<file path="config.mk">
export PLATFORM = asap7
export DESIGN_NAME = spi_slave_core_flat
export DESIGN_NICKNAME = d
export VERILOG_FILES = /design/src/rtl/spi_slave_core_if.sv /design/src/rtl/spi_slave_core.sv /design/src/flat_wrapper.sv
export SDC_FILE = /design/constraint.sdc
export NUM_CORES = 1
export LEC_CHECK = 0
export BUFFER_PORTS_ARGS = -buffer_cell BUFx2_ASAP7_75t_R
export CAP_MARGIN = 10
export CORE_MARGIN = 1
export CORE_UTILIZATION = 58
export CORNER = TC
export DETAILED_ROUTE_END_ITERATION = 10
export PLACE_DENSITY = 0.82
export SLEW_MARGIN = 0
export SYNTH_ARGS = -nofsm -noshare
export SYNTH_HDL_FRONTEND = slang
export SYNTH_SLANG_ARGS = --single-unit
</file>
<file path="constraint.sdc">
# times in ps, capacitances in fF
create_clock -name clk -period 280 [get_ports clk]
set_clock_uncertainty 20 [all_clocks]
set_input_delay 14 -clock clk [delete_from_list [all_inputs] [get_ports clk]]
set_output_delay 14 -clock clk [all_outputs]
set_load 0.5 [all_outputs]
</file>
<file path="src/rtl/spi_slave_core_if.sv">
// -----------------------------------------------------------------------------
// spi_slave_core_if
// Byte-level bus between the SPI slave engine and the register/command logic.
//
// Handshake rules:
//   rx_valid is a level meaning "rx_data holds an unconsumed byte". The consumer
//   pulses rx_ack for one clk cycle to accept it. A new byte completing while
//   rx_valid is high overwrites rx_data and pulses overrun for one cycle unless
//   rx_ack is high in that same cycle. rx_ack while rx_valid is low is ignored.
//   tx_load (single cycle or level) copies tx_data into the one-deep holding
//   register, which is reused for every transmitted byte until reloaded.
//
// Signals:
//   rx_data      core -> user  last completed received byte
//   rx_valid     core -> user  rx_data unconsumed
//   rx_ack       user -> core  accept rx_data
//   tx_data      user -> core  next byte to transmit
//   tx_load      user -> core  write tx_data into the holding register
//   frame_active core -> user  synchronised chip select asserted
//   overrun      core -> user  one-cycle pulse, unacked byte overwritten
// Modports: slave = SPI core side, master = register/command logic side.
// -----------------------------------------------------------------------------
interface spi_slave_core_if;
  logic [7:0] rx_data;
  logic       rx_valid;
  logic       rx_ack;
  logic [7:0] tx_data;
  logic       tx_load;
  logic       frame_active;
  logic       overrun;

  modport slave (
    output rx_data, rx_valid, frame_active, overrun,
    input  rx_ack, tx_data, tx_load
  );

  modport master (
    input  rx_data, rx_valid, frame_active, overrun,
    output rx_ack, tx_data, tx_load
  );
endinterface

</file>
<file path="src/rtl/spi_slave_core.sv">
// -----------------------------------------------------------------------------
// spi_slave_core
// SPI mode-0 (CPOL=0, CPHA=0) slave engine clocked entirely by the system clock.
// The raw SCLK/CS_N/MOSI pins are oversampled through SYNC_STAGES-deep
// synchronisers; edges are found by comparing the last synchroniser stage with
// one extra flop. MOSI is deserialised into bytes, a transmit byte is
// serialised onto MISO.
//
// Build option: define SPI_SLAVE_LSB_FIRST_EN for LSB-first shifting on both
// MOSI and MISO. Default (undefined) is MSB-first.
//
// Ports:
//   clk, rst_n      system clock, asynchronous active-low reset
//   sclk_in         raw SPI clock pin
//   cs_n_in         raw chip select pin, active-low
//   mosi_in         raw MOSI pin
//   miso_out        MISO data (0 outside a frame)
//   miso_oe         MISO output enable, high while the frame is selected
//   state_dbg       FSM state (0 = IDLE, 1 = SHIFT)
//   bit_cnt_dbg     bits received in the current byte
//   bus             byte-level rx/tx handshake (spi_slave_core_if.slave)
// -----------------------------------------------------------------------------
module spi_slave_core #(
  parameter int SYNC_STAGES = 2
) (
  input  logic                   clk,
  input  logic                   rst_n,
  input  logic                   sclk_in,
  input  logic                   cs_n_in,
  input  logic                   mosi_in,
  output logic                   miso_out,
  output logic                   miso_oe,
  output logic                   state_dbg,
  output logic [2:0]             bit_cnt_dbg,
  spi_slave_core_if.slave        bus
);

  localparam int LAST = SYNC_STAGES - 1;

  localparam logic [0:0] ST_IDLE  = 1'b0;
  localparam logic [0:0] ST_SHIFT = 1'b1;

  // Synchronisers and edge-detect flops
  logic [SYNC_STAGES-1:0] sclk_sync_q, sclk_sync_d;
  logic [SYNC_STAGES-1:0] cs_sync_q,   cs_sync_d;
  logic [SYNC_STAGES-1:0] mosi_sync_q, mosi_sync_d;
  logic                   sclk_prev_q, sclk_prev_d;
  logic                   cs_prev_q,   cs_prev_d;

  // Engine state
  logic [0:0] state_q,    state_d;
  logic [2:0] bit_cnt_q,  bit_cnt_d;
  logic [7:0] rx_shift_q, rx_shift_d;
  logic [7:0] tx_shift_q, tx_shift_d;
  logic [7:0] tx_hold_q,  tx_hold_d;
  logic       miso_bit_q, miso_bit_d;
  logic [7:0] rx_data_q,  rx_data_d;
  logic       rx_valid_q, rx_valid_d;
  logic       overrun_q,  overrun_d;

  // Combinational helpers
  logic       sclk_rise, sclk_fall, cs_fall, cs_rise, mosi_s;
  logic       byte_done;
  logic [7:0] rx_shift_in;
  logic [7:0] tx_shifted;
  logic       tx_out_bit;

  always_comb begin
    sclk_sync_d = sclk_sync_q;
    cs_sync_d   = cs_sync_q;
    mosi_sync_d = mosi_sync_q;
    sclk_prev_d = sclk_prev_q;
    cs_prev_d   = cs_prev_q;
    state_d     = state_q;
    bit_cnt_d   = bit_cnt_q;
    rx_shift_d  = rx_shift_q;
    tx_shift_d  = tx_shift_q;
    tx_hold_d   = tx_hold_q;
    miso_bit_d  = 1'b0;
    rx_data_d   = rx_data_q;
    rx_valid_d  = rx_valid_q;
    overrun_d   = 1'b0;
    byte_done   = 1'b0;

    // Shift each synchroniser towards its last stage (index LAST)
    if (SYNC_STAGES > 1) begin
      sclk_sync_d = {sclk_sync_q[SYNC_STAGES-2:0], sclk_in};
      cs_sync_d   = {cs_sync_q[SYNC_STAGES-2:0],   cs_n_in};
      mosi_sync_d = {mosi_sync_q[SYNC_STAGES-2:0], mosi_in};
    end else begin
      sclk_sync_d[0] = sclk_in;
      cs_sync_d[0]   = cs_n_in;
      mosi_sync_d[0] = mosi_in;
    end
    sclk_prev_d = sclk_sync_q[LAST];
    cs_prev_d   = cs_sync_q[LAST];

    sclk_rise = sclk_sync_q[LAST]  & ~sclk_prev_q;
    sclk_fall = ~sclk_sync_q[LAST] &  sclk_prev_q;
    cs_fall   = ~cs_sync_q[LAST]   &  cs_prev_q;
    cs_rise   = cs_sync_q[LAST]    & ~cs_prev_q;
    mosi_s    = mosi_sync_q[LAST];

`ifdef SPI_SLAVE_LSB_FIRST_EN
    rx_shift_in = {mosi_s, rx_shift_q[7:1]};
    tx_shifted  = {1'b0, tx_shift_q[7:1]};
    tx_out_bit  = tx_shift_q[0];
`else
    rx_shift_in = {rx_shift_q[6:0], mosi_s};
    tx_shifted  = {tx_shift_q[6:0], 1'b0};
    tx_out_bit  = tx_shift_q[7];
`endif

    if (bus.tx_load) begin
      tx_hold_d = bus.tx_data;
    end

    case (state_q)
      ST_IDLE: begin
        // SCLK edges are ignored here; only a select starts a frame.
        if (cs_fall) begin
          state_d    = ST_SHIFT;
          tx_shift_d = tx_hold_q;
          bit_cnt_d  = 3'd0;
        end
      end
      ST_SHIFT: begin
        if (cs_rise) begin
          // Deselect drops any partial byte; rx_data/rx_valid untouched.
          state_d   = ST_IDLE;
          bit_cnt_d = 3'd0;
        end else if (sclk_rise) begin
          rx_shift_d = rx_shift_in;
          bit_cnt_d  = bit_cnt_q + 3'd1;
          byte_done  = (bit_cnt_q == 3'd7);
        end else if (sclk_fall) begin
          // bit_cnt==0 on a falling edge means a byte just finished:
          // fetch the next byte instead of shifting out a stale bit.
          if (bit_cnt_q == 3'd0) begin
            tx_shift_d = tx_hold_q;
          end else begin
            tx_shift_d = tx_shifted;
          end
        end
      end
      default: begin
        state_d   = ST_IDLE;
        bit_cnt_d = 3'd0;
      end
    endcase

    // MISO is re-registered so it is glitch-free; the extra cycle is part
    // of the documented SCLK-fall-to-MISO latency.
    miso_bit_d = (state_q == ST_SHIFT) ? tx_out_bit : 1'b0;

    if (byte_done) begin
      rx_data_d  = rx_shift_in;
      rx_valid_d = 1'b1;
      overrun_d  = rx_valid_q & ~bus.rx_ack;
    end else if (bus.rx_ack) begin
      rx_valid_d = 1'b0;
    end
  end

  always_ff @(posedge clk or negedge rst_n) begin
    if (!rst_n) begin
      sclk_sync_q <= '0;
      cs_sync_q   <= '1;
      mosi_sync_q <= '0;
      sclk_prev_q <= 1'b0;
      cs_prev_q   <= 1'b1;
      state_q     <= ST_IDLE;
      bit_cnt_q   <= 3'd0;
      rx_shift_q  <= 8'h00;
      tx_shift_q  <= 8'h00;
      tx_hold_q   <= 8'h00;
      miso_bit_q  <= 1'b0;
      rx_data_q   <= 8'h00;
      rx_valid_q  <= 1'b0;
      overrun_q   <= 1'b0;
    end else begin
      sclk_sync_q <= sclk_sync_d;
      cs_sync_q   <= cs_sync_d;
      mosi_sync_q <= mosi_sync_d;
      sclk_prev_q <= sclk_prev_d;
      cs_prev_q   <= cs_prev_d;
      state_q     <= state_d;
      bit_cnt_q   <= bit_cnt_d;
      rx_shift_q  <= rx_shift_d;
      tx_shift_q  <= tx_shift_d;
      tx_hold_q   <= tx_hold_d;
      miso_bit_q  <= miso_bit_d;
      rx_data_q   <= rx_data_d;
      rx_valid_q  <= rx_valid_d;
      overrun_q   <= overrun_d;
    end
  end

  // Gating with the state drops MISO in the same cycle the frame ends.
  assign miso_out         = miso_bit_q & (state_q == ST_SHIFT);
  assign miso_oe          = (state_q == ST_SHIFT);
  assign state_dbg        = state_q[0];
  assign bit_cnt_dbg      = bit_cnt_q;
  assign bus.rx_data      = rx_data_q;
  assign bus.rx_valid     = rx_valid_q;
  assign bus.frame_active = (state_q == ST_SHIFT);
  assign bus.overrun      = overrun_q;

endmodule

</file>
<file path="src/flat_wrapper.sv">
// flat-port wrapper written by rule: the top's interface ports become plain ports
module spi_slave_core_flat 
#(
  parameter int SYNC_STAGES = 2
)
  (clk, rst_n, sclk_in, cs_n_in, mosi_in, miso_out, miso_oe, state_dbg, bit_cnt_dbg, bus_rx_data, bus_rx_valid, bus_frame_active, bus_overrun, bus_rx_ack, bus_tx_data, bus_tx_load);
  spi_slave_core_if bus_i ();
  input  logic clk;
  input  logic rst_n;
  input  logic sclk_in;
  input  logic cs_n_in;
  input  logic mosi_in;
  output logic miso_out;
  output logic miso_oe;
  output logic state_dbg;
  output logic [2:0] bit_cnt_dbg;
  output wire logic [$bits(bus_i.rx_data)-1:0] bus_rx_data;
  output wire logic [$bits(bus_i.rx_valid)-1:0] bus_rx_valid;
  output wire logic [$bits(bus_i.frame_active)-1:0] bus_frame_active;
  output wire logic [$bits(bus_i.overrun)-1:0] bus_overrun;
  input wire logic [$bits(bus_i.rx_ack)-1:0] bus_rx_ack;
  input wire logic [$bits(bus_i.tx_data)-1:0] bus_tx_data;
  input wire logic [$bits(bus_i.tx_load)-1:0] bus_tx_load;
  assign bus_rx_data = bus_i.rx_data;
  assign bus_rx_valid = bus_i.rx_valid;
  assign bus_frame_active = bus_i.frame_active;
  assign bus_overrun = bus_i.overrun;
  assign bus_i.rx_ack = bus_rx_ack;
  assign bus_i.tx_data = bus_tx_data;
  assign bus_i.tx_load = bus_tx_load;
  spi_slave_core #(.SYNC_STAGES(SYNC_STAGES)) u_core (.clk(clk), .rst_n(rst_n), .sclk_in(sclk_in), .cs_n_in(cs_n_in), .mosi_in(mosi_in), .miso_out(miso_out), .miso_oe(miso_oe), .state_dbg(state_dbg), .bit_cnt_dbg(bit_cnt_dbg), .bus(bus_i));
endmodule
</file>
<file path="asap7_excerpts/config.mk">
# From asap7/config.mk (excerpt)
# A value set with ?= is a default, which the design's own settings replace.
export DONT_USE_CELLS          = *x1p*_ASAP7* *xp*_ASAP7*
export DONT_USE_CELLS          += SDF* ICG*
export MIN_ROUTING_LAYER       ?= M2
export MIN_CLK_ROUTING_LAYER   ?= M4
export MAX_ROUTING_LAYER       ?= M7
</file>
<file path="asap7_excerpts/tech.lef">
# From asap7/lef/asap7_tech_1x_201209.lef (excerpt)
LAYER M1
  TYPE ROUTING ;
  DIRECTION VERTICAL ;
  PITCH 0.036 ;
  WIDTH 0.018 ;
END M1
LAYER M2
  TYPE ROUTING ;
  DIRECTION HORIZONTAL ;
  WIDTH 0.018 ;
  PITCH 0.045 0.036 ;
END M2
LAYER M3
  TYPE ROUTING ;
  DIRECTION VERTICAL ;
  PITCH 0.036 ;
  WIDTH 0.018 ;
END M3
LAYER M4
  TYPE ROUTING ;
  DIRECTION HORIZONTAL ;
  PITCH 0.048 ;
  WIDTH 0.024 ;
END M4
LAYER M5
  TYPE ROUTING ;
  DIRECTION VERTICAL ;
  PITCH 0.048 ;
  WIDTH 0.024 ;
END M5
LAYER M6
  TYPE ROUTING ;
  DIRECTION HORIZONTAL ;
  PITCH 0.064 ;
  WIDTH 0.032 ;
END M6
LAYER M7
  TYPE ROUTING ;
  DIRECTION VERTICAL ;
  PITCH 0.064 ;
  WIDTH 0.032 ;
  TYPE ROUTING ;
  DIRECTION VERTICAL ;
END M7
# From asap7/lef/asap7sc7p5t_28_R_1x_220121a.lef (excerpt)
SITE asap7sc7p5t
  CLASS CORE ;
  SIZE 0.054 BY 0.270 ;
END asap7sc7p5t
</file>
<file path="asap7_excerpts/setRC.tcl">
# From asap7/setRC.tcl (excerpt)
# Resistance in kohm and capacitance in fF, per um of wire. Final timing uses extracted values instead.
set_layer_rc -layer M2 -resistance 4.62311E-02 -capacitance 1.84542E-01
set_layer_rc -layer M3 -resistance 3.63251E-02 -capacitance 1.53955E-01
set_layer_rc -layer M4 -resistance 2.03083E-02 -capacitance 1.89434E-01
set_layer_rc -layer M5 -resistance 1.93005E-02 -capacitance 1.71593E-01
set_layer_rc -layer M6 -resistance 1.18619E-02 -capacitance 1.76146E-01
set_layer_rc -layer M7 -resistance 1.25311E-02 -capacitance 1.47030E-01
set_wire_rc -signal -resistance 3.23151E-02 -capacitance 1.73323E-01
set_wire_rc -clock -resistance 5.13971E-02 -capacitance 1.44549E-01
</file>
<file path="asap7_excerpts/cells.lib">
/* Excerpt of the cell library that the flow read, with its values unchanged. Cells: for some kinds
   of gate, the type with the most instances after synthesis of the first run. Some cells of the
   worst setup path after synthesis of the first run are included. Delay tables are given for some
   arcs of that path, cut to the rows and columns near its slews and loads. Of an arc's conditions,
   only those that set its delay on the path are kept. Units and nominal conditions, the same in
   each file, are given once. Other cells, attributes and tables are omitted. */
/* asap7/lib/NLDM/asap7sc7p5t_AO_RVT_TT_nldm_211120.lib.gz */
library (asap7sc7p5t_AO_RVT_TT_nldm_211120) {
  delay_model : table_lookup;
  capacitive_load_unit (1,ff);
  leakage_power_unit : "1pW";
  time_unit : "1ps";
  voltage_unit : "1V";
  input_threshold_pct_fall : 50;
  input_threshold_pct_rise : 50;
  nom_temperature : 25;
  nom_voltage : 0.7;
  output_threshold_pct_fall : 50;
  output_threshold_pct_rise : 50;
  slew_lower_threshold_pct_fall : 10;
  slew_lower_threshold_pct_rise : 10;
  slew_upper_threshold_pct_fall : 90;
  slew_upper_threshold_pct_rise : 90;
  operating_conditions (PVT_0P7V_25C) {
    process : 1;
    temperature : 25;
    voltage : 0.7;
  }
  lu_table_template (delay_template_7x7_x1) {
    variable_1 : input_net_transition;
    variable_2 : total_output_net_capacitance;
  }
  cell (AOI211x1_ASAP7_75t_R) {
    area : 0.17496;
    pin (Y) {
      direction : output;
      function : "(!A1 * !B * !C) + (!A2 * !B * !C)";
      timing () {
        related_pin : "A1";
        timing_sense : negative_unate;
        timing_type : combinational;
        cell_fall (delay_template_7x7_x1) {
          index_1 ("5, 10, 20, 40");
          index_2 ("0.72, 1.44, 2.88");
          values ( \
            "14.3336, 18.5978, 26.9486", \
            "15.4873, 19.7768, 28.1472", \
            "17.8272, 22.1262, 30.5335", \
            "21.9207, 26.6168, 35.3856" \
          );
        }
      }
    }
    pin (A1) {
      direction : input;
      capacitance : 0.821352;
      rise_capacitance : 0.813361;
      fall_capacitance : 0.821352;
    }
    pin (A2) {
      direction : input;
      capacitance : 0.905058;
      rise_capacitance : 0.889274;
      fall_capacitance : 0.905058;
    }
    pin (B) {
      direction : input;
      capacitance : 0.880672;
      rise_capacitance : 0.866963;
      fall_capacitance : 0.880672;
    }
    pin (C) {
      direction : input;
      capacitance : 0.96419;
      rise_capacitance : 0.96419;
      fall_capacitance : 0.96351;
    }
  }
  cell (AOI21x1_ASAP7_75t_R) {
    area : 0.11664;
    leakage_power () {
      value : 126.959;
    }
    pin (Y) {
      direction : output;
      function : "(!A1 * !B) + (!A2 * !B)";
      timing () {
        related_pin : "B";
        timing_sense : negative_unate;
        timing_type : combinational;
        when : "(A1 * !A2)";
        cell_rise (delay_template_7x7_x1) {
          index_1 ("20, 40");
          index_2 ("0.36, 0.72, 1.44");
          values ( \
            "13.0771, 14.8806, 17.9231", \
            "16.8376, 19.17, 23.2923" \
          );
        }
      }
    }
    pin (A1) {
      direction : input;
      capacitance : 1.11252;
      rise_capacitance : 1.09883;
      fall_capacitance : 1.11252;
    }
    pin (A2) {
      direction : input;
      capacitance : 0.963289;
      rise_capacitance : 0.963289;
      fall_capacitance : 0.962465;
    }
    pin (B) {
      direction : input;
      capacitance : 1.13437;
      rise_capacitance : 1.13437;
      fall_capacitance : 1.1324;
    }
  }
}
/* asap7/lib/NLDM/asap7sc7p5t_INVBUF_RVT_TT_nldm_220122.lib.gz */
library (asap7sc7p5t_INVBUF_RVT_TT_nldm_211120) {
  lu_table_template (delay_template_7x7_x1) {
    variable_1 : input_net_transition;
    variable_2 : total_output_net_capacitance;
  }
  cell (BUFx12f_ASAP7_75t_R) {
    area : 0.26244;
    pin (Y) {
      direction : output;
      function : "A";
      timing () {
        related_pin : "A";
        timing_sense : positive_unate;
        timing_type : combinational;
        cell_rise (delay_template_7x7_x1) {
          index_1 ("10, 20");
          index_2 ("5.76, 11.52, 23.04");
          values ( \
            "16.961, 19.547, 24.0485", \
            "20.194, 22.7676, 27.2723" \
          );
        }
      }
    }
    pin (A) {
      direction : input;
      capacitance : 2.34288;
      rise_capacitance : 2.34288;
      fall_capacitance : 2.34141;
    }
  }
  cell (BUFx6f_ASAP7_75t_R) {
    area : 0.1458;
    pin (Y) {
      direction : output;
      function : "A";
      timing () {
        related_pin : "A";
        timing_sense : positive_unate;
        timing_type : combinational;
        cell_fall (delay_template_7x7_x1) {
          index_1 ("20, 40");
          index_2 ("5.76, 11.52, 23.04");
          values ( \
            "23.4789, 27.2467, 33.9522", \
            "29.6023, 33.501, 40.2615" \
          );
        }
      }
    }
    pin (A) {
      direction : input;
      capacitance : 1.20287;
      rise_capacitance : 1.20169;
      fall_capacitance : 1.20287;
    }
  }
  cell (INVx1_ASAP7_75t_R) {
    area : 0.04374;
    leakage_power () {
      value : 51.1588;
    }
    pin (Y) {
      direction : output;
      function : "!A";
    }
    pin (A) {
      direction : input;
      capacitance : 0.619928;
      rise_capacitance : 0.619928;
      fall_capacitance : 0.619647;
    }
  }
  cell (INVx6_ASAP7_75t_R) {
    area : 0.11664;
    pin (Y) {
      direction : output;
      function : "!A";
      timing () {
        related_pin : "A";
        timing_sense : negative_unate;
        timing_type : combinational;
        cell_rise (delay_template_7x7_x1) {
          index_1 ("5, 10, 20, 40");
          index_2 ("5.76, 11.52");
          values ( \
            "7.6711, 11.603", \
            "9.53525, 13.4342", \
            "12.6904, 17.1762", \
            "17.0422, 23.2415" \
          );
        }
      }
    }
    pin (A) {
      direction : input;
      capacitance : 3.48244;
      rise_capacitance : 3.48244;
      fall_capacitance : 3.48142;
    }
  }
}
/* asap7/lib/NLDM/asap7sc7p5t_OA_RVT_TT_nldm_211120.lib.gz */
library (asap7sc7p5t_OA_RVT_TT_nldm_211120) {
  lu_table_template (delay_template_7x7_x1) {
    variable_1 : input_net_transition;
    variable_2 : total_output_net_capacitance;
  }
  cell (OA21x2_ASAP7_75t_R) {
    area : 0.10206;
    pin (Y) {
      direction : output;
      function : "(A1 * B) + (A2 * B)";
      timing () {
        related_pin : "B";
        timing_sense : positive_unate;
        timing_type : combinational;
        when : "(A1 * !A2)";
        cell_rise (delay_template_7x7_x1) {
          index_1 ("5, 10");
          index_2 ("1.44, 2.88, 5.76");
          values ( \
            "21.7928, 25.4705, 31.8497", \
            "22.9436, 26.6196, 33.0126" \
          );
        }
      }
    }
    pin (A1) {
      direction : input;
      capacitance : 0.554684;
      rise_capacitance : 0.547145;
      fall_capacitance : 0.554684;
    }
    pin (A2) {
      direction : input;
      capacitance : 0.584891;
      rise_capacitance : 0.583924;
      fall_capacitance : 0.584891;
    }
    pin (B) {
      direction : input;
      capacitance : 0.572654;
      rise_capacitance : 0.572654;
      fall_capacitance : 0.565111;
    }
  }
}
/* asap7/lib/NLDM/asap7sc7p5t_SEQ_RVT_TT_nldm_220123.lib */
library (asap7sc7p5t_SEQ_RVT_TT_nldm_220123) {
  lu_table_template (delay_template_7x7) {
    variable_1 : input_net_transition;
    variable_2 : total_output_net_capacitance;
  }
  cell (DFFASRHQNx1_ASAP7_75t_R) {
    area : 0.37908;
    leakage_power () {
      value : 288.555;
    }
    pin (QN) {
      direction : output;
      function : "IQN";
      timing () {
        related_pin : "CLK";
        timing_sense : non_unate;
        timing_type : rising_edge;
        cell_fall (delay_template_7x7) {
          index_1 ("5, 10");
          index_2 ("0.72, 1.44");
          values ( \
            "52.3163, 58.133", \
            "54.0278, 59.8579" \
          );
        }
      }
    }
    pin (CLK) {
      direction : input;
      capacitance : 0.462899;
      rise_capacitance : 0.462899;
      fall_capacitance : 0.461096;
    }
    pin (D) {
      direction : input;
      capacitance : 0.561679;
      rise_capacitance : 0.561679;
      fall_capacitance : 0.558755;
    }
    pin (RESETN) {
      direction : input;
      capacitance : 0.73979;
      rise_capacitance : 0.73979;
      fall_capacitance : 0.737324;
    }
    pin (SETN) {
      direction : input;
      capacitance : 1.07945;
      rise_capacitance : 1.07724;
      fall_capacitance : 1.07945;
    }
    ff (IQN,IQNN) {
      clear : "!SETN";
      clocked_on : "CLK";
      next_state : "!D";
      preset : "!RESETN";
    }
  }
}
</file>
* Word level (Yosys, flattened, before mapping)
Index checks and enable logic that the tools add are counted.
** Storage, ports and cells
- Flip-flop bits (word level) :: 46
- Word-level logic and storage cells :: 59
** Cells by class
- Add/sub/neg operators :: 1
- Equality and inequality tests :: 6
- Mux-type cells :: 20
- Bitwise operators :: 13
- Reduce and logical (&&, ||, !) cells :: 5
** Operator list (count)
- 8-bit two-way mux :: 5
- 8-bit case mux with 2 select lines :: 1
- 1-bit two-way mux :: 9
- 3-bit two-way mux :: 3
- 1-bit NOT :: 7
- 1-bit bitwise AND :: 6
- 2-bit inequality test, second input constant :: 3
- 3-bit case mux with 2 select lines :: 1
- 4-bit AND reduction :: 1
- 3-bit by 1-bit adder with 3-bit output, second input constant :: 1
- 3-bit equality test, second input constant :: 1
- 3-bit logical NOT :: 1
- 3-bit inequality test, second input constant :: 1
- 3-bit AND reduction :: 1
- 2-bit by 1-bit inequality test with 1-bit output, second input constant :: 1
- 1-bit case mux with 2 select lines :: 1
- 2-bit AND reduction :: 1
- 2-bit nonzero test :: 1

* Depth between registers and ports, before layout
Gate-level depths: netlist of the first run.
- Depth after elaboration :: 6
- Depth in mapped cells :: 7
- Gate-level depth less buffers :: 4

* Worst setup path before layout of the first run
Ideal clock, no wire load.
- Path type :: register -> register
- Start point :: register u_core.state_q, in the netlist u_core.bus.frame_active
- End point :: register u_core.tx_shift_q[1]
- Arrival time :: 190.6 ps
- Required time :: 234.1 ps
- Setup slack :: 43.5 ps
- Cell stages (with the launch flop) :: 8
- Buffers on the path :: 3
- Cells stage by stage :: DFFASRHQNx1 -> BUFx6f -> INVx6 -> OA21x2 -> BUFx12f -> BUFx12f -> AOI211x1 -> AOI21x1
** On the way
- Cells in the longest elaborated chain, start to end :: 3
- Elaborated cells between the ends (all ways) :: 7
** Ends and longest elaborated chain
- from (decl) :: line spi_slave_core.sv:51 : logic [0:0] state_q, state_d;
- from (signal assigned) :: line spi_slave_core.sv:187 : state_q <= state_d;
- 1-bit NOT
- 2-bit by 1-bit inequality test with 1-bit output (no line)
- 4-bit AND reduction (no line)
- to (signal assigned) :: line spi_slave_core.sv:190 : tx_shift_q <= tx_shift_d;
- to (decl) :: line spi_slave_core.sv:54 : logic [7:0] tx_shift_q, tx_shift_d;
Parallel ways exist; a longest one is shown, timed or not.
A chain may end at the register's enable or synchronous reset.

* Worst setup path after layout of the first run
- Start point :: register u_core.bit_cnt_q[1], in the netlist u_core.bit_cnt_dbg[1]
- End point :: register u_core.rx_data_q[5], in the netlist u_core.bus.rx_data[5]
** On the way
- Cells in the longest elaborated chain, start to end :: 4
** Ends and longest elaborated chain
- from (decl) :: line spi_slave_core.sv:52 : logic [2:0] bit_cnt_q, bit_cnt_d;
- from (signal assigned) :: line spi_slave_core.sv:188 : bit_cnt_q <= bit_cnt_d;
- 3-bit equality test :: line spi_slave_core.sv:135 : byte_done = (bit_cnt_q == 3'd7);
- 1-bit two-way mux :: line spi_slave_core.sv:132 : end else if (sclk_rise) begin
- 1-bit two-way mux :: line spi_slave_core.sv:128 : if (cs_rise) begin
- 1-bit two-way mux :: line spi_slave_core.sv:118 : case (state_q)
- to (signal assigned) :: line spi_slave_core.sv:193 : rx_data_q <= rx_data_d;
- to (decl) :: line spi_slave_core.sv:57 : logic [7:0] rx_data_q, rx_data_d;
No other way between the ends.

* Cells and area after synthesis of the first run, for the excerpt's cell types
** Cells by type
- DFFASRHQNx1 :: count 46, area 17.438 um2
- INVx1 :: count 27, area 1.181 um2
- AOI21x1 :: count 22, area 2.566 um2
- OA21x2 :: count 11, area 1.123 um2
- AOI211x1 :: count 8, area 1.400 um2
- BUFx12f :: count 3, area 0.787 um2
- BUFx6f :: count 1, area 0.146 um2
- INVx6 :: count 1, area 0.117 um2
- types not in the excerpt (22) :: count 74, area 7.100 um2
- total :: count 193, area 31.857 um2

* Cell delays on the worst setup path before layout of the first run
Ideal clock, no wire load.
** Start of the path
- Path type :: register -> register
- Launch clock arrival :: 0.0 ps
** Arc by arc
- DFFASRHQNx1 :: arc CLK->QN, edges rise->fall, input slew 0.0 ps, fanout 1, load capacitance 1.20 fF, cell delay 54.5 ps
- BUFx6f :: arc A->Y, edges fall->fall, input slew 25.6 ps, fanout 7, load capacitance 7.18 fF, cell delay 26.1 ps
- INVx6 :: arc A->Y, edges fall->rise, input slew 13.2 ps, fanout 6, load capacitance 3.53 fF, cell delay 9.0 ps
- OA21x2 :: arc B->Y, edges rise->rise, input slew 9.0 ps, fanout 2, load capacitance 2.90 fF, cell delay 26.4 ps
- BUFx12f :: arc A->Y, edges rise->rise, input slew 19.0 ps, fanout 10, load capacitance 10.28 fF, cell delay 21.9 ps
- BUFx12f :: arc A->Y, edges rise->rise, input slew 13.1 ps, fanout 10, load capacitance 7.73 fF, cell delay 18.9 ps
- AOI211x1 :: arc A1->Y, edges rise->fall, input slew 11.0 ps, fanout 1, load capacitance 1.13 fF, cell delay 18.2 ps
- AOI21x1 :: arc B->Y, edges fall->rise, input slew 27.7 ps, fanout 1, load capacitance 0.56 fF, cell delay 15.6 ps
** End of the path
- Arrival time :: 190.6 ps
- Required time :: 234.1 ps
- Setup slack :: 43.5 ps

==> results.sh, run 1 <==
export IMPL_cts_max_path_buffers=2
export IMPL_cts_buffers=5
export IMPL_finalCriticalPeriod_ps=265
export IMPL_report_final_setup_viol=0
export IMPL_overflow=0
export IMPL_gpl_final_weighted_congestion=0.529
export IMPL_yosysWarnings=1
export IMPL_wl_m4_um=60
export IMPL_netlist_top_cells_area="DFFASRHQNx1 55%, AOI21x1 8.1%, AO21x1 4.4%"
export IMPL_design_final_nets=333
export IMPL_max_cap_violations=0
export IMPL_clk_latency_ps=54
export IMPL_ys_ff_latch=46
export IMPL_m3_wl_um=292
export IMPL_worstHoldPathType="input pin to register"
export IMPL_die_height_um=9.41
export IMPL_power_density_nw_per_um2=10200
export IMPL_dieArea_sq_um=88.6
export IMPL_post_synth_top_area_cell="DFFASRHQNx1"
export IMPL_cts_clk_slew_worst_paths_ps=37
export IMPL_drt_first_iter_violations=55
export IMPL_std_cell_rows=27
export IMPL_ios=32
export IMPL_status="finished clean"
export IMPL_post_route_cells_drive_above_1_share_pct=36.5
export IMPL_cts_root_buf="BUFx2"
export IMPL_routedWlPerCell_um=1.49
export IMPL_synth_top_cells_by_count="46 x DFFASRHQNx1, 27 x INVx1, 22 x AOI21x1, 16 x AO21x1, 11 x OA21x2"
export IMPL_post_route_worst_setup_slack_ps=14.5
export IMPL_most_used_flip_flop_cell_after_synthesis="DFFASRHQNx1"
export IMPL_totalNegativeSetupSlack_ps=0
export IMPL_via_count_of_the_first_global_routing_pass=2016
export IMPL_setup_worst_path_start_class="register"
export IMPL_rsz0062_at_grt="false"
export IMPL_drc_errors=0
export IMPL_cts_htree_levels=2
export IMPL_timing_worst_slew_pin_value_ps=151
export IMPL_route_detailed_vias_per_inst=5.97
export IMPL_finalCritPeriodShare_pct=94.8
export IMPL_place_port_buffers=31
export IMPL_seq_area_frac_synth_pct=54.7
export IMPL_post_synth_top_area_fraction_pct=54.7
export IMPL_worst_slew_margin_rel_pct=52.9
export IMPL_synth_area_per_cell_sq_um=0.165
export IMPL_clock_fmax_ghz=3.77
export IMPL_vias=2220
export IMPL_timing_critical_path_required_ps=295
export IMPL_grt_start_max_net_pins=34
export IMPL_timing_hold_ws_ps=3.39
export IMPL_worst_endpoint_arrival_ps=281
export IMPL_hold_violations=0
export IMPL_synth_cells=193
export IMPL_chipWidth_um=9.41
export IMPL_drt_antenna_violating_nets=0
export IMPL_critPathCaptureType="register"
export IMPL_path_max_fanout=12
export IMPL_syn_area_sq_um=31.9
export IMPL_criticalPathCategory="register to register"
export IMPL_wire_length_of_the_first_global_routing_pass_um=899
export IMPL_synth_async_reset_ratio_pct=100
export IMPL_tritoncts_num_sinks=46
export IMPL_antenna_cells_inserted=0
export IMPL_core_area_sq_um=53.5
export IMPL_initial_utilization_pct=59.5
export IMPL_report_final_slew_viol_count=0
export IMPL_post_place_setup_slack_ps=18.0
export IMPL_p_leak_nw=25.9
export IMPL_post_synth_top_count_cell="DFFASRHQNx1"
export IMPL_peakVddDrop_v=0.00249
export IMPL_grt_total_usage_pct=8.01
export IMPL_number_of_detailed_route_iterations_in_the_first_pass=4
export IMPL_finalWirelength_um=555
export IMPL_yosys_cell_types_count=30
export IMPL_area_delta_synth_final_pct=27.8
export IMPL_detailed_place_hpwl_um=375
export IMPL_cts_tree="built"
export IMPL_wirelength_m2_um=186
export IMPL_post_cts_setup_buffers=0
[area by class of cell]
| class | count | area, sq um |
|---|---|---|
| clock buffer | 7 | 0.510 |
| fill | 253 | 12.8 |
| inverter | 31 | 1.47 |
| multi-input combinational | 102 | 11.3 |
| sequential | 46 | 17.4 |
| tap | 54 | 1.57 |
| tie | 46 | 2.01 |
| timing repair buffer | 86 | 6.44 |
[power by group]
group	leakage, nW	switching (W)	total, W	internal, W
sequential	7.90	0.0000264	0.000220	0.000193
clock	0.477	0.0000550	0.0000803	0.0000253
combinational	17.5	0.0000608	0.000116	0.0000555
[sequential cells by signal, summed over array words and instances, names as in the netlist]
name	cells
u_core.bus.rx_data	8
u_core.mosi_sync_q	2
u_core.cs_sync_q	2
u_core.cs_prev_q	1
u_core.bus.rx_valid	1
u_core.sclk_prev_q	1
u_core.sclk_sync_q	2
u_core.tx_hold_q	8
u_core.tx_shift_q	8
u_core.rx_shift_q	7
u_core.miso_bit_q	1
u_core.bus.frame_active	1
u_core.bit_cnt_dbg	3
u_core.bus.overrun	1
[cells in the final DEF (no fill, tap or decap), types with 2 or more instances in the layout]
| master | n |
|---|---|
| NOR2x1 | 10 |
| DFFASRHQNx1 | 46 |
| NAND2x1 | 3 |
| BUFx3 | 7 |
| OA211x2 | 2 |
| OA21x2 | 11 |
| INVx1 | 27 |
| BUFx2 | 85 |
| AND4x1 | 8 |
| AOI211x1 | 8 |
| AO32x1 | 2 |
| TIEHIx1 | 46 |
| INVx2 | 3 |
| AND3x1 | 9 |
| AO21x1 | 16 |
| AOI21x1 | 22 |
[metrics by stage]
stage | std cells | util, % | total power (W) | cell area [sq um]
6_report | 372 | 76.0 | 0.000416 | 40.7
5_1_grt | 372 | 76.0 | 0.000430 | 40.7
4_1_cts | 370 | 75.8 | 0.000416 | 40.6
3_5_place_dp | 318 | 68.7 | 0.000328 | 36.8
3_3_place_gp | 318 | 68.7 | 0.000326 | 36.8
2_1_floorplan | 238 | - | 0.000312 | 33.8
[kinds of logic after synthesis]
group	after synthesis	synth area share [%]
buf+inv	44	9.79
other cells	1	0.137
compound gates	65	23.6
simple gates	37	11.7
flops	46	54.7
[worst paths after layout]
kind	endpoint	slack, ps	start	depth (start not counted)
max in group asynchronous	u_core.cs_sync_q[1]	140	rst_n	5
max reg2reg	u_core.bus.rx_data[5]	15	u_core.bit_cnt_dbg[1]	4
min reg2reg	u_core.mosi_sync_q[1]	25	u_core.mosi_sync_q[0]	1
min in group asynchronous	u_core.rx_shift_q[4]	11	rst_n	6
max	u_core.bus.rx_data[5]	15	u_core.bit_cnt_dbg[1]	4
min	u_core.tx_hold_q[1]	3	bus_tx_data[1]	5
[metal layers]
layer  up-vias  track usage [%]  share of wire [%]
M1         852                -                  -
M2        1233             15.7                 34
M3         113             17.1                 53
M4          22             3.82                 11
M5           0             2.48                2.9
M6           0                0                  0
M7           -                0                  0
[critical path, cell delays in order, from the launching register on]
cell and delay (ps):
DFFASRHQNx1 84, INVx2 16, AND3x1 60, NAND3x1 45, AOI21x1 20
[what timing repair did]
item	4_1_cts	5_1_grt
resized for setup	0	0
hold endpoints to repair	46	2
hold buffers	45	2
(Power assumes the default switching activity.)
==> run 2: changes to the inputs <==
--- a/config.mk
+++ b/config.mk
@@ -9,7 +9,9 @@
 export CAP_MARGIN = 10
+export CELL_PAD_IN_SITES_DETAIL_PLACEMENT = 1
+export CELL_PAD_IN_SITES_GLOBAL_PLACEMENT = 2
 export CORE_MARGIN = 1
-export CORE_UTILIZATION = 58
+export CORE_UTILIZATION = 40
 export CORNER = TC
 export DETAILED_ROUTE_END_ITERATION = 10
-export PLACE_DENSITY = 0.82
+export PLACE_DENSITY = 0.81
 export SLEW_MARGIN = 0
==> constraint.sdc (replaced) <==
# times in ps, capacitances in fF
create_clock -name clk -period 280 [get_ports clk]
set_clock_uncertainty 20 [all_clocks]
set_input_delay 42 -clock clk [delete_from_list [all_inputs] [get_ports clk]]
set_output_delay 42 -clock clk [all_outputs]
set_load 0.5 [all_outputs]
==> run 2 against run 1 <==
Cell count is 0.54% lower. Setup slack better by 4.9 ps. Sequential power hardly changed. Core utilization is 23 points lower. Worst hold slack worse by 1.1 ps. Routed wire length is 3.8% higher. Non-clock buffer count is 13 lower. Design area is 1.2% lower. Critical path depth stayed put. Via count is 5.7% lower. Critical endpoint is now u_core.tx_shift_q[7]. Highest routed layer unchanged.
==> results.sh, run 2 (synthesis gave the netlist of run 1 again) <==
export IMPL_detailed_place_hpwl_um=407
export IMPL_totalNegativeSetupSlack_ps=0
export IMPL_report_final_slew_viol_count=0
export IMPL_hold_violations=0
export IMPL_cts_root_buf="BUFx2"
export IMPL_grt_total_usage_pct=6.16
export IMPL_grt_start_max_net_pins=25
export IMPL_final_design_area_no_fill_sq_um=40.2
export IMPL_power_density_nw_per_um2=10400
export IMPL_finalWirelength_um=576
export IMPL_area_delta_synth_final_pct=26.3
export IMPL_die_height_um=10.9
export IMPL_cts_clk_slew_worst_paths_ps=40
export IMPL_peakVddDrop_v=0.00300
export IMPL_worst_slew_margin_rel_pct=63.0
export IMPL_wirelength_m2_um=243
export IMPL_tritoncts_num_sinks=46
export IMPL_power_w=0.000418
export IMPL_layout_filler_cells=528
export IMPL_setup_worst_path_start_class="register"
export IMPL_timing_worst_slew_pin_value_ps=118
export IMPL_max_cap_violations=0
export IMPL_place_port_buffers=31
export IMPL_drt_first_iter_violations=44
export IMPL_final_cell_mix="70 x BUFx2, 46 x DFFASRHQNx1, 46 x TIEHIx1"
export IMPL_drt_antenna_violating_nets=0
export IMPL_worst_endpoint_arrival_ps=276
export IMPL_mostFrequentLayoutCell="BUFx2"
export IMPL_cts_htree_levels=2
export IMPL_initial_utilization_pct=41.6
export IMPL_number_of_detailed_route_iterations_in_the_first_pass=3
export IMPL_rsz0062_at_grt="false"
export IMPL_status="finished clean"
export IMPL_clk_latency_ps=55
export IMPL_timing_critical_path_required_ps=296
export IMPL_worstHoldPathType="input pin to register"
export IMPL_wl_m4_um=37
export IMPL_seqCellArea_sq_um=17.4
export IMPL_ios=32
export IMPL_finalCriticalPeriod_ps=261
export IMPL_clock_fmax_ghz=3.84
export IMPL_via_count_of_the_first_global_routing_pass=2077
export IMPL_chipWidth_um=10.9
export IMPL_antenna_cells_inserted=0
export IMPL_multi_input_comb_area_sq_um=11.3
export IMPL_finalCritPeriodShare_pct=93.1
export IMPL_design_final_nets=320
export IMPL_criticalPathCategory="register to register"
export IMPL_core_area_sq_um=76.5
export IMPL_cts_max_path_buffers=2
export IMPL_post_route_cells_drive_above_1_share_pct=34.3
export IMPL_cts_buffers=5
export IMPL_std_cell_rows=32
export IMPL_route_detailed_vias_per_inst=5.66
export IMPL_dieArea_sq_um=119
export IMPL_gpl_final_weighted_congestion=0.521
export IMPL_wire_length_of_the_first_global_routing_pass_um=962
export IMPL_p_leak_nw=25.3
export IMPL_m3_wl_um=273
export IMPL_path_max_fanout=8
export IMPL_routedWlPerCell_um=1.56
export IMPL_cts_tree="built"
export IMPL_critPathCaptureType="register"
export IMPL_placedInstanceArea_sq_um=37.2
export IMPL_report_final_setup_viol=0
export IMPL_drc_errors=0
export IMPL_overflow=0
export IMPL_vias=2093
run 2: changes by cell type in the layout (fill, tap and decap cells not counted), sizes merged:
cell and delta:
BUF -13, INV +1
run 2: per-stage QoR:
stage | cells | utilization [%] | worst slack [ps] | hold slack, ps
global placement | 329 | 48.6 | 18.4 | 26.7
CTS | 370 | 52.6 | 9.11 | 0.0126
global route | 370 | 52.6 | 10.7 | 0.383
floorplan | 238 | - | 43.5 | -4.67
finish | 370 | 52.6 | 19.4 | 2.31
detailed placement | 329 | 48.6 | 14.3 | 27.3
run 2: worst paths after layout:
| check | slack [ps] | cells past startpoint | start | to |
|---|---|---|---|---|
| setup / recovery | 19 | 4 | u_core.bit_cnt_dbg[1] | u_core.tx_shift_q[7] |
| hold / removal | 2 | 2 | bus_tx_load | u_core.tx_hold_q[0] |
| setup reg to reg | 19 | 4 | u_core.bit_cnt_dbg[1] | u_core.tx_shift_q[7] |
| hold reg to reg | 25 | 1 | u_core.mosi_sync_q[0] | u_core.mosi_sync_q[1] |
| max in group asynchronous | 153 | 4 | rst_n | u_core.tx_shift_q[7] |
| min in group asynchronous | 9 | 3 | rst_n | u_core.bit_cnt_dbg[2] |
run 2: cell type report:
class / count / share of cell area, %
clock buffers: 7 / 1.27
clock inverters: 1 / 0.181
inverters: 31 / 3.66
multi-input cells: 102 / 28.0
flip-flops and latches: 46 / 43.3
well taps: 64 / 4.64
tie cells: 46 / 5.00
repair buffers: 73 / 13.9
run 2: what timing repair did:
item / CTS / global route
endpoints found under the setup margin: 1 / 6
setup buffers: 1 / 0
gates cloned: 0 / 0
hold buffers: 32 / 0
endpoints found under the hold margin: 38 / 0
gates resized for setup: 0 / 1
run 2: where the power goes:
part	switching, W	total, W	internal [W]
combinational	0.0000610	0.000114	0.0000532
sequential	0.0000251	0.000218	0.000193
clock	0.0000592	0.0000859	0.0000267
total	0.000145	0.000418	0.000273
run 2: worst max-delay path: stages (launching register included):
cell and delay, ps:
DFFASRHQNx1 84, AND3x2 49, NOR2x1 39, AO21x1 33
AOI21x1 13
run 2: per-layer routing:
metal,global-route usage [%],vias up,share of wire (%)
M5,2.14,0,3.6
M6,0,0,0
M2,14.0,1178,42
M1,-,827,-
M3,12.0,67,47
M4,2.16,21,6.4
M7,0,-,0
